--- config.mk ---
export PLATFORM = ihp-sg13g2
export DESIGN_NAME = down_cntr_load_flat
export DESIGN_NICKNAME = d
export VERILOG_FILES = /design/src/rtl/down_cntr_load_if.sv /design/src/rtl/down_cntr_load.sv /design/src/flat_wrapper.sv
export SDC_FILE = /design/constraint.sdc
export NUM_CORES = 1
export LEC_CHECK = 0
export ABC_AREA = 1
export BUFFER_PORTS_ARGS = -buffer_cell sg13g2_buf_2
export CAP_MARGIN = 20
export CORE_AREA = 17 17 80 83
export CTS_CLUSTER_DIAMETER = 60
export DETAILED_ROUTE_END_ITERATION = 10
export DIE_AREA = 0 0 97 100
export PLACE_DENSITY = 0.47
export SLEW_MARGIN = 5
export SYNTH_ARGS = -nofsm -noshare
export SYNTH_HDL_FRONTEND = slang
export SYNTH_SLANG_ARGS = --single-unit
--- constraint.sdc ---
create_clock -name clk -period 0.85 [get_ports clk]
set_input_delay 0.17 -clock clk [delete_from_list [all_inputs] [get_ports clk]]
set_output_delay 0.17 -clock clk [all_outputs]
set_load 0.01 [all_outputs]
--- src/rtl/down_cntr_load_if.sv ---
// down_cntr_load_if
// Control and status bundle for the loadable down counter.
//   master: drives en, load, load_val, auto_reload; observes Q, tc, busy
//   slave : the counter itself; observes the controls, drives Q, tc, busy
//   en          count enable
//   load        synchronous load strobe (priority over en)
//   load_val    start / reload value
//   auto_reload 1 = reload and keep running on expiry, 0 = stop
//   Q           current count (registered)
//   tc          one-cycle terminal-count pulse (registered)
//   busy        counter is running (registered)
interface down_cntr_load_if #(
  parameter int WIDTH = 4
);
  logic             en;
  logic             load;
  logic [WIDTH-1:0] load_val;
  logic             auto_reload;
  logic [WIDTH-1:0] Q;
  logic             tc;
  logic             busy;

  modport master (
    output en, load, load_val, auto_reload,
    input  Q, tc, busy
  );

  modport slave (
    input  en, load, load_val, auto_reload,
    output Q, tc, busy
  );
endinterface

--- src/rtl/down_cntr_load.sv ---
// down_cntr_load
// Synchronous loadable down counter with a one-cycle terminal-count pulse
// and optional auto-reload. Used as a programmable interval timer and
// divide-by-N source (with auto-reload and value N, tc fires every N+1
// enabled cycles).
//   clk  rising-edge clock for all state
//   rst  asynchronous reset, active low
//   bus  down_cntr_load_if.slave (en, load, load_val, auto_reload -> Q, tc, busy)
module down_cntr_load #(
  parameter int WIDTH = 4
) (
  input  logic             clk,
  input  logic             rst,
  down_cntr_load_if.slave  bus
);

  typedef enum logic {
    IDLE = 1'b0,
    RUN  = 1'b1
  } state_t;

  localparam logic [WIDTH-1:0] ONE = WIDTH'(1);

  state_t           state_q,  state_d;
  logic [WIDTH-1:0] q_q,      q_d;
  logic [WIDTH-1:0] reload_q, reload_d;
  logic             tc_q,     tc_d;

  // Priority: load, then the three RUN+en cases keyed on the current count.
  // Q==0 while RUN only happens right after an auto-reload expiry, so that
  // step restores the reload value instead of decrementing, which keeps the
  // count from ever wrapping to all-ones.
  always_comb begin
    state_d  = state_q;
    q_d      = q_q;
    reload_d = reload_q;
    tc_d     = 1'b0;

    if (bus.load) begin
      q_d      = bus.load_val;
      reload_d = bus.load_val;
      state_d  = (bus.load_val != '0) ? RUN : IDLE;
    end else if ((state_q == RUN) && bus.en) begin
      if (q_q > ONE) begin
        q_d = q_q - ONE;
      end else if (q_q == ONE) begin
        q_d     = '0;
        tc_d    = 1'b1;
        state_d = bus.auto_reload ? RUN : IDLE;
      end else begin
        q_d = reload_q;
      end
    end
  end

  always_ff @(posedge clk or negedge rst) begin
    if (!rst) begin
      state_q  <= IDLE;
      q_q      <= '0;
      reload_q <= '0;
      tc_q     <= 1'b0;
    end else begin
      state_q  <= state_d;
      q_q      <= q_d;
      reload_q <= reload_d;
      tc_q     <= tc_d;
    end
  end

  assign bus.Q    = q_q;
  assign bus.tc   = tc_q;
  assign bus.busy = (state_q == RUN);

endmodule

--- src/flat_wrapper.sv ---
// flat-port wrapper written by rule: the top's interface ports become plain ports
module down_cntr_load_flat 
#(
  parameter int WIDTH = 4
)
  (clk, rst, bus_en, bus_load, bus_load_val, bus_auto_reload, bus_Q, bus_tc, bus_busy);
  down_cntr_load_if #(.WIDTH(WIDTH)) bus_i ();
  input  logic clk;
  input  logic rst;
  input wire logic [$bits(bus_i.en)-1:0] bus_en;
  input wire logic [$bits(bus_i.load)-1:0] bus_load;
  input wire logic [$bits(bus_i.load_val)-1:0] bus_load_val;
  input wire logic [$bits(bus_i.auto_reload)-1:0] bus_auto_reload;
  output wire logic [$bits(bus_i.Q)-1:0] bus_Q;
  output wire logic [$bits(bus_i.tc)-1:0] bus_tc;
  output wire logic [$bits(bus_i.busy)-1:0] bus_busy;
  assign bus_i.en = bus_en;
  assign bus_i.load = bus_load;
  assign bus_i.load_val = bus_load_val;
  assign bus_i.auto_reload = bus_auto_reload;
  assign bus_Q = bus_i.Q;
  assign bus_tc = bus_i.tc;
  assign bus_busy = bus_i.busy;
  down_cntr_load #(.WIDTH(WIDTH)) u_core (.clk(clk), .rst(rst), .bus(bus_i));
endmodule
==> results by group, run 1 <==
Setup path
  – Cell Chain, Critical Path: nor2_2 -> xnor2_1 -> nand2_1 -> nand2_1 -> nand2_2 -> nand2_2
  – Worst r2r dst: u_core.bus.Q[2]$_DFFE_PN0P_
  – Critical path class: reg -> reg
  – Largest stage delay, worst path: 0.26 ns
  – CP max-delay cell: dfrbpq_1
  – Crit. End Element: register
  – RR Startpoint: u_core.bus.Q[0]$_DFFE_PN0P_
  – WP buf/inv: 0
  – Required @ worst endpoint: 0.90 ns
  – Reg2reg setup slack: 0.11 ns
  – Top Family by Delay on Critical Path: simple AND/OR/NAND/NOR gates
  – Worst Path Max Fanout: 6
  – Worst EP arrival: 0.79 ns
  – Reg2reg path depth: 6
  – Startpoint types: register

Detailed routing
  – WL/cell: 21.64 um
  – DRT Metal2 WL: 991 um
  – DR WL Metal4: 19 um
  – WL Metal3: 873 um
  – Vias: 468
  – Final WL: 1883 um
  – DR pass1 iterations: 2
  – DRC: 0
  – Routed Antenna Nets: 0
  – Vias per cell: 5.379
  – Iteration-0 DRC Markers: 16

Yosys
  – Fraction of the mapped netlist area in compound gates: 12.34%
  – Synthesized cell area: 1043 um^2
  – FF+latch count, synth: 10
  – Seq/Total Area, Yosys: 46.96%
  – XOR/XNOR Fraction of Synth Area: 1.391%
  – Mapped Nets: 77
  – Gate count of the mapped netlist: 68
  – Mux share of post-synthesis cell area: 0%
  – Ys Warns: 1
  – Simple-gate share of the synthesized area: 27.31%
  – Cell variety after synth: 17
  – Largest family of logic cells by synthesized area: simple AND/OR/NAND/NOR gates
  – Syn Area/Cell: 15.34 um^2

STA
  – Minimum clock period: 0.7412 ns
  – Setup TNS: 0 ns
  – Unrepaired setup endpoints after global routing: false
  – Final setup margin: 0.1088 ns
  – Layout Skew: 0.001879 ns
  – Final Cycle Share: 87.20%
  – Slew margin rel.: 93.92%
  – Max-fanout violation count: 0
  – Fmax: 1.349 GHz
  – Endpoints failing setup: 0
  – Hold slack: 0.1671 ns
  – Worst slew pin tran: 0.1525 ns
  – Hold Vio Cnt, Final: 0
  – Max-slew violations: 0

CTS
  – Post-CTS Resized: 0
  – Max Root-Sink Buffers: 2
  – Clock latency on the worst-skew pair: 0.16 ns
  – Post CTS Setup Buffer Count: 0
  – CTS clk-pin slew, worst paths: 0.06 ns
  – H-Tree Depth: 1
  – Root Buffer: buf_2
  – Post-CTS Hold Buffers: 0
  – CTS tree: built
  – CTS sink count: 10
  – Num CTS Buffers: 3

Die
  – IO Count: 15
  – Num rows: 16
  – Core area: 3774 um^2
  – TAP cells: 0
  – Die footprint: 9700 um^2
  – Initial Util: 27.64%
  – Die X: 97 um
  – Die height: 100 um

Place
  – Placed cell area: 1147 um^2
  – Post-DP HPWL: 1508 um
  – RePlAce Congestion: 0.4512
  – Pre-CTS setup slack: 0.09986 ns
  – PortBufs: 14

GRT
  – Metal2 Use GR: 7.405%
  – Global route total overflow: 0
  – GR Util Metal4: 0%
  – GRT busiest layer: Metal2
  – Metal3 Usage GRT: 5.469%
  – Vias in the first global route: 500
  – Global-route wire length before repair: 3160 um
  – GRT Util Overall: 3.154%
  – Initial antenna violation count: 0
  – Largest net degree at the start of global routing: 9

Layout
  – Share of cells above drive strength 1: 37.93%
  – Commonest non-fill, non-tap cell in the layout: buf_2
  – Most frequent cells in the layout: buf_2 (17), nand2_1 (12), dfrbpq_1 (10)
  – # diodes: 0
  – Post-layout util: 31.11%
  – P&R area growth vs syn: 12.52%
  – Fin area: 1174 um^2
  – Nets: 98

Worst hold path
  – HP Class: in -> reg
  – Cells on Worst Hold Path: 3
  – Hold Startpoint: bus_auto_reload
  – Hold Crit Endpoint: u_core.bus.busy$_DFFE_PN0P_

Pwr
  – Pwr dens: 937.1 nW/um^2
  – Leakage: 164.9 nW
  – VDD IR-drop max: 5.991 mV

Flow run
  – Max-cap viol count: 0

Outcome
  – Status: complete, no violations
[synthesized netlist by cell type (all sizes together)]
library cell	count	share of area (%)
a21oi	5	4.3
a22oi	1	1.0
buf	1	4.3
dfrbpq	10	47
inv	11	7.7
nand2	19	16
nand3	3	2.6
nor2	7	6.6
nor2b	1	0.87
nor3	1	1.6
o21ai	8	7.0
xnor2	1	1.4
[worst max-delay path by stage]
stage	start	depth (start not counted)	slack, ns	end
CTS	u_core.bus.Q[0]$_DFFE_PN0P_	1	0.1	bus_Q[0]
floorplan	u_core.bus.Q[0]$_DFFE_PN0P_	6	0.16	u_core.bus.Q[2]$_DFFE_PN0P_
finish	u_core.bus.Q[0]$_DFFE_PN0P_	6	0.11	u_core.bus.Q[2]$_DFFE_PN0P_
global route	u_core.bus.Q[0]$_DFFE_PN0P_	6	0.02	u_core.bus.Q[2]$_DFFE_PN0P_
detailed placement	bus_load	6	0.1	u_core.bus.busy$_DFFE_PN0P_
global placement	u_core.bus.Q[0]$_DFFE_PN0P_	7	0.12	u_core.bus.Q[2]$_DFFE_PN0P_
[flip-flops by register name, indices dropped and copies added (netlist names)]
signal           count
u_core.bus.Q         4
u_core.bus.tc        1
u_core.bus.busy      1
u_core.reload_q      4
[where the power goes]
part / switching (mW) / internal, mW
logic: 0.120 / 0.0864
registers: 0.0332 / 0.688
clock network: 0.103 / 0.0705
total: 0.255 / 0.845
[worst min-delay path: stages]
cell and delay (ns):
buf_2 0.06, inv_1 0.03, a21oi_1 0.05
[metal layers]
layer	vias up	share of wire [%]
Metal5	-	0
Metal4	0	1.0
Metal3	4	46
Metal2	201	53
Metal1	263	-
[area by class of cell]
| class | count | area [um^2] |
|---|---|---|
| fill | 269 | 2600 |
| sequential | 10 | 489.9 |
| inverter | 11 | 79.83 |
| clock buffer | 3 | 27.22 |
| timing repair buffer | 17 | 148.8 |
| multi-input combinational | 46 | 428.2 |
[stage by stage]
| step | instances | total power, mW |
|---|---|---|
| 2_1_floorplan | 68 | 0.8666 |
| 3_3_place_gp | 84 | 0.9432 |
| 3_5_place_dp | 84 | 0.9395 |
| 4_1_cts | 87 | 1.112 |
| 5_1_grt | 87 | 1.167 |
| 6_report | 87 | 1.100 |
[cells by family after synthesis]
group / Yosys count
AND/OR/NAND/NOR: 31
XOR/XNOR: 1
flip-flops: 10
buffers and inverters: 12
AO/OA/AOI/OAI: 14
Note: power is estimated with default switching activity, not from simulation.
==> run 2: changes to the inputs <==
--- a/config.mk
+++ b/config.mk
@@ -11,4 +11,5 @@
 export CORE_AREA = 17 17 80 83
 export CTS_CLUSTER_DIAMETER = 60
+export CTS_CLUSTER_SIZE = 8
 export DETAILED_ROUTE_END_ITERATION = 10
 export DIE_AREA = 0 0 97 100
==> constraint.sdc (replaced) <==
create_clock -name clk -period 0.85 [get_ports clk]
set_input_delay 0.085 -clock clk [delete_from_list [all_inputs] [get_ports clk]]
set_output_delay 0.085 -clock clk [all_outputs]
set_load 0.01 [all_outputs]
==> run 2 against run 1 <==
Compared with the run above: power fell by 0.94%; via count fell by 1.9%; global-route usage barely moved; clock skew fell by 0.00090 ns; sequential cell count did not move; setup slack barely moved; final cell count fell by 1.1%; largest power group unchanged.
==> results by group, run 2 (same netlist as run 1, synthesis figures left out) <==
Outcome
  – Status: complete, no violations

Die
  – Die X: 97 um
  – Num rows: 16
  – IO Count: 15
  – TAP cells: 0
  – Die footprint: 9700 um^2
  – Core area: 3774 um^2
  – Initial Util: 27.64%
  – Die height: 100 um

STA
  – Final Cycle Share: 87.16%
  – Fmax: 1.350 GHz
  – Worst slew pin tran: 0.1484 ns
  – Hold Vio Cnt, Final: 0
  – Minimum clock period: 0.7408 ns
  – Max-slew violations: 0
  – Unrepaired setup endpoints after global routing: false
  – Slew margin rel.: 94.08%
  – Layout Skew: 0.0009835 ns
  – Max-fanout violation count: 0
  – Endpoints failing setup: 0
  – Setup TNS: 0 ns

Setup path
  – Worst EP arrival: 0.79 ns
  – Required @ worst endpoint: 0.90 ns
  – Worst Path Max Fanout: 6
  – Critical path class: reg -> reg
  – Crit. End Element: register
  – Startpoint types: register

CTS
  – Max Root-Sink Buffers: 2
  – CTS tree: built
  – Post-CTS Resized: 0
  – Num CTS Buffers: 3
  – Post CTS Setup Buffer Count: 0
  – Root Buffer: buf_2
  – Post-CTS Hold Buffers: 0
  – H-Tree Depth: 1
  – Clock latency on the worst-skew pair: 0.16 ns
  – CTS sink count: 10
  – CTS clk-pin slew, worst paths: 0.06 ns

Layout
  – Nets: 97
  – Fin area: 1167 um^2
  – Share of cells above drive strength 1: 38.37%
  – Commonest non-fill, non-tap cell in the layout: buf_2
  – Post-layout util: 30.91%
  – # diodes: 0
  – P&R area growth vs syn: 11.83%
  – Most frequent cells in the layout: buf_2 (17), nand2_1 (12), dfrbpq_1 (10)

Pwr
  – Sw frac: 22.49%
  – Leakage: 164.0 nW
  – Pwr dens: 934.1 nW/um^2
  – VDD IR-drop max: 10.73 mV
  – Internal power: 844.5 uW
  – Combinational share of power: 18.7%
  – Switching power: 245.0 uW
  – Sequential share of power: 66.2%
  – Clock network power share: 15.1%

Flow run
  – Max-cap viol count: 0

Place
  – Post-DP HPWL: 1514 um
  – PortBufs: 14
  – RePlAce Congestion: 0.4471
  – Placed cell area: 1139 um^2

Detailed routing
  – DR pass1 iterations: 2
  – Routed Antenna Nets: 0
  – Final WL: 1857 um
  – WL/cell: 21.59 um
  – Vias: 459
  – Iteration-0 DRC Markers: 23
  – Vias per cell: 5.337
  – DRC: 0

GRT
  – Largest net degree at the start of global routing: 9
  – Global route total overflow: 0
  – Global-route wire length before repair: 3139 um
  – GRT Util Overall: 3.187%
  – Vias in the first global route: 516
  – Initial antenna violation count: 0

Worst hold path
  – HP Class: in -> reg
==> run 2: cell types whose count changed in the layout (fill, tap and decap cells not counted) <==
| cell | before | now |
|---|---|---|
| buf_1 | 3 | 2 |
==> run 2: path summary, 6_finish.rpt <==
check	startpoint	endpoint	slack [ns]	cells past startpoint
worst max-delay path	u_core.bus.Q[0]$_DFFE_PN0P_	u_core.bus.Q[2]$_DFFE_PN0P_	0.11	6
worst min-delay path	bus_auto_reload	u_core.bus.busy$_DFFE_PN0P_	0.09	3
worst max register to register	u_core.bus.Q[0]$_DFFE_PN0P_	u_core.bus.Q[2]$_DFFE_PN0P_	0.11	6
worst min register to register	u_core.reload_q[2]$_DFFE_PN0P_	u_core.reload_q[2]$_DFFE_PN0P_	0.30	2
max in group asynchronous	rst	u_core.reload_q[0]$_DFFE_PN0P_	0.51	2
min in group asynchronous	rst	u_core.bus.Q[3]$_DFFE_PN0P_	0.19	1
==> run 2: power by group through the flow <==
stage / logic [mW] / clock network (mW) / registers (mW)
after global placement: 0.211 / 0 / 0.730
after detailed placement: 0.208 / 0 / 0.731
final: 0.204 / 0.165 / 0.721
after CTS: 0.209 / 0.175 / 0.721
after floorplan: 0.134 / 0 / 0.733
after global routing: 0.235 / 0.195 / 0.726
==> run 2: area by class of cell <==
cell class                 instances  area [um^2]
clock buffer                       3        27.22
multi-input combinational         46        428.2
sequential                        10        489.9
inverter                          11        79.83
fill                             272         2607
timing repair buffer              16        141.5
==> run 2: per-stage QoR <==
step | power [mW] | setup WS (ns) | cells | hold slack [ns]
final | 1.090 | 0.1092 | 86 | 0.09394
after global routing | 1.156 | 0.03021 | 86 | 0.08358
after CTS | 1.105 | 0.09890 | 86 | 0.09500
after detailed placement | 0.9387 | 0.1243 | 83 | 0.2696
after global placement | 0.9401 | 0.1084 | 83 | 0.2607
after floorplan | 0.8666 | 0.1618 | 68 | 0.1820
==> run 2: critical path: stages (launching register included) <==
cell      delay [ns]
dfrbpq_1        0.25
nor2_2          0.10
xnor2_1         0.10
nand2_1         0.06
nand2_1         0.05
nand2_2         0.04
nand2_2         0.02
==> run 2: metal layers <==
metal / vias up / wire (um) / track usage, %
Metal5: - / 0 / 0
Metal1: 261 / - / -
Metal2: 196 / 1039 / 8.311
Metal3: 2 / 813 / 4.937
Metal4: 0 / 4 / 0
==> run 3: changes to the inputs <==
- REMOVE_ABC_BUFFERS: unset -> 1
- TNS_END_PERCENT: unset -> 100
==> run 3 against run 2 <==
Compared with the run above: sequential cell count stayed put; via count is 2.8% higher; register-to-register slack hardly changed; wire length is 0.38% lower; setup slack better by 0.0038 ns; power hardly changed; clock-buffer cell count stayed put; critical path depth stayed put; core utilization hardly changed; combinational power hardly changed; global-route usage hardly changed; clock power hardly changed; largest power group unchanged.
==> results by group, run 3 (same netlist as run 1, synthesis figures left out) <==
Setup path
  – Startpoint types: register
  – Reg2reg path depth: 6
  – RR Startpoint: u_core.bus.Q[0]$_DFFE_PN0P_
  – Top Family by Delay on Critical Path: simple AND/OR/NAND/NOR gates
  – Required @ worst endpoint: 0.90 ns
  – Worst Path Max Fanout: 6
  – Worst setup startpoint: u_core.bus.Q[0]$_DFFE_PN0P_
  – Crit. End Element: register
  – Worst EP arrival: 0.79 ns
  – CP max-delay cell: dfrbpq_1
  – WP buf/inv: 0
  – Reg2reg setup slack: 0.11 ns
  – Critical path class: reg -> reg
  – Largest stage delay, worst path: 0.25 ns
  – Cell Chain, Critical Path: nor2_2 -> xnor2_1 -> nand2_1 -> nand2_1 -> nand2_2 -> nand2_2
  – Worst r2r dst: u_core.bus.Q[2]$_DFFE_PN0P_

STA
  – Final Cycle Share: 86.70%
  – Slew margin rel.: 94.37%
  – Setup TNS: 0 ns
  – Unrepaired setup endpoints after global routing: false
  – Max-slew violations: 0
  – Max-fanout violation count: 0
  – Layout Skew: 0.003261 ns
  – Hold Vio Cnt, Final: 0
  – Hold slack: 0.09736 ns
  – Worst slew pin tran: 0.1411 ns
  – Endpoints failing setup: 0
  – Minimum clock period: 0.7370 ns
  – Fmax: 1.357 GHz

Place
  – PortBufs: 14
  – Post-DP HPWL: 1481 um
  – RePlAce Congestion: 0.4986
  – Placed cell area: 1141 um^2

Pwr
  – Leakage: 165.2 nW
  – Pwr dens: 931.7 nW/um^2
  – VDD IR-drop max: 6.595 mV

CTS
  – Post CTS Setup Buffer Count: 0
  – H-Tree Depth: 1
  – Root Buffer: buf_2
  – Max Root-Sink Buffers: 2
  – Clock latency on the worst-skew pair: 0.16 ns
  – Num CTS Buffers: 3
  – Post-CTS Hold Buffers: 0
  – CTS tree: built
  – CTS sink count: 10
  – Post-CTS Resized: 0
  – CTS clk-pin slew, worst paths: 0.06 ns

Die
  – TAP cells: 0
  – Die footprint: 9700 um^2
  – Core area: 3774 um^2
  – Die X: 97 um
  – Die height: 100 um
  – Initial Util: 27.64%
  – IO Count: 15
  – Num rows: 16

Detailed routing
  – Iteration-0 DRC Markers: 7
  – Vias per cell: 5.488
  – Routed Antenna Nets: 0
  – WL/cell: 21.51 um
  – Vias: 472
  – DRC: 0
  – Final WL: 1850 um
  – DR pass1 iterations: 4

GRT
  – GRT Util Overall: 3.176%
  – Global route total overflow: 0
  – Largest net degree at the start of global routing: 9
  – Vias in the first global route: 563
  – Initial antenna violation count: 0
  – Global-route wire length before repair: 3146 um

Flow run
  – Max-cap viol count: 0

Outcome
  – Status: complete, no violations

Layout
  – Sequential Area: 489.9 um^2
  – Commonest non-fill, non-tap cell in the layout: buf_2
  – P&R area growth vs syn: 12.00%
  – # diodes: 0
  – Fin area: 1168 um^2
  – Multi-input logic area: 428.2 um^2
  – # fillers: 270
  – Nets: 97
  – Most frequent cells in the layout: buf_2 (18), nand2_1 (12), dfrbpq_1 (10)
  – Share of cells above drive strength 1: 39.53%

Worst hold path
  – HP Class: in -> async
[run 3: cell count changes in the layout (fill, tap and decap cells not counted)]
cell,change
buf_1,-1
buf_2,+1
[run 3: final cells by class]
class	count	area share, %
Sequential cell	10	41.93
Multi-Input combinational cell	46	36.65
Clock buffer	3	2.329
Inverter	11	6.832
Timing Repair Buffer	16	12.27
[run 3: report_power, final]
| group | internal (mW) | switching, mW |
|---|---|---|
| clock network | 0.0702 | 0.0952 |
| registers | 0.689 | 0.0311 |
| logic | 0.0863 | 0.117 |
| total | 0.845 | 0.243 |
[run 3: worst max path at each step]
stage / to / slack [ns] / cells after the start
after floorplan: u_core.bus.Q[2]$_DFFE_PN0P_ / 0.16 / 6
after global placement: u_core.bus.Q[2]$_DFFE_PN0P_ / 0.12 / 6
after detailed placement: u_core.bus.Q[2]$_DFFE_PN0P_ / 0.13 / 6
after CTS: u_core.bus.Q[2]$_DFFE_PN0P_ / 0.10 / 6
after global routing: u_core.bus.Q[3]$_DFFE_PN0P_ / 0.01 / 5
final: u_core.bus.Q[2]$_DFFE_PN0P_ / 0.11 / 6
[run 3: metal layers]
| layer | vias up | GRT usage, % | wire length [um] |
|---|---|---|---|
| Metal4 | 0 | 0 | 2 |
| Metal1 | 258 | - | - |
| Metal3 | 2 | 5.811 | 1010 |
| Metal2 | 212 | 7.032 | 836 |
| Metal5 | - | 0 | 0 |
[run 3: through the flow]
step	util (%)	setup WS (ns)	power (mW)	std cells
2_1_floorplan	-	0.1618	0.8535	67
3_3_place_gp	30.24	0.1203	0.9398	83
3_5_place_dp	30.24	0.1262	0.9388	83
4_1_cts	30.96	0.1027	1.105	86
5_1_grt	30.96	0.01485	1.150	86
6_report	30.96	0.1130	1.089	86
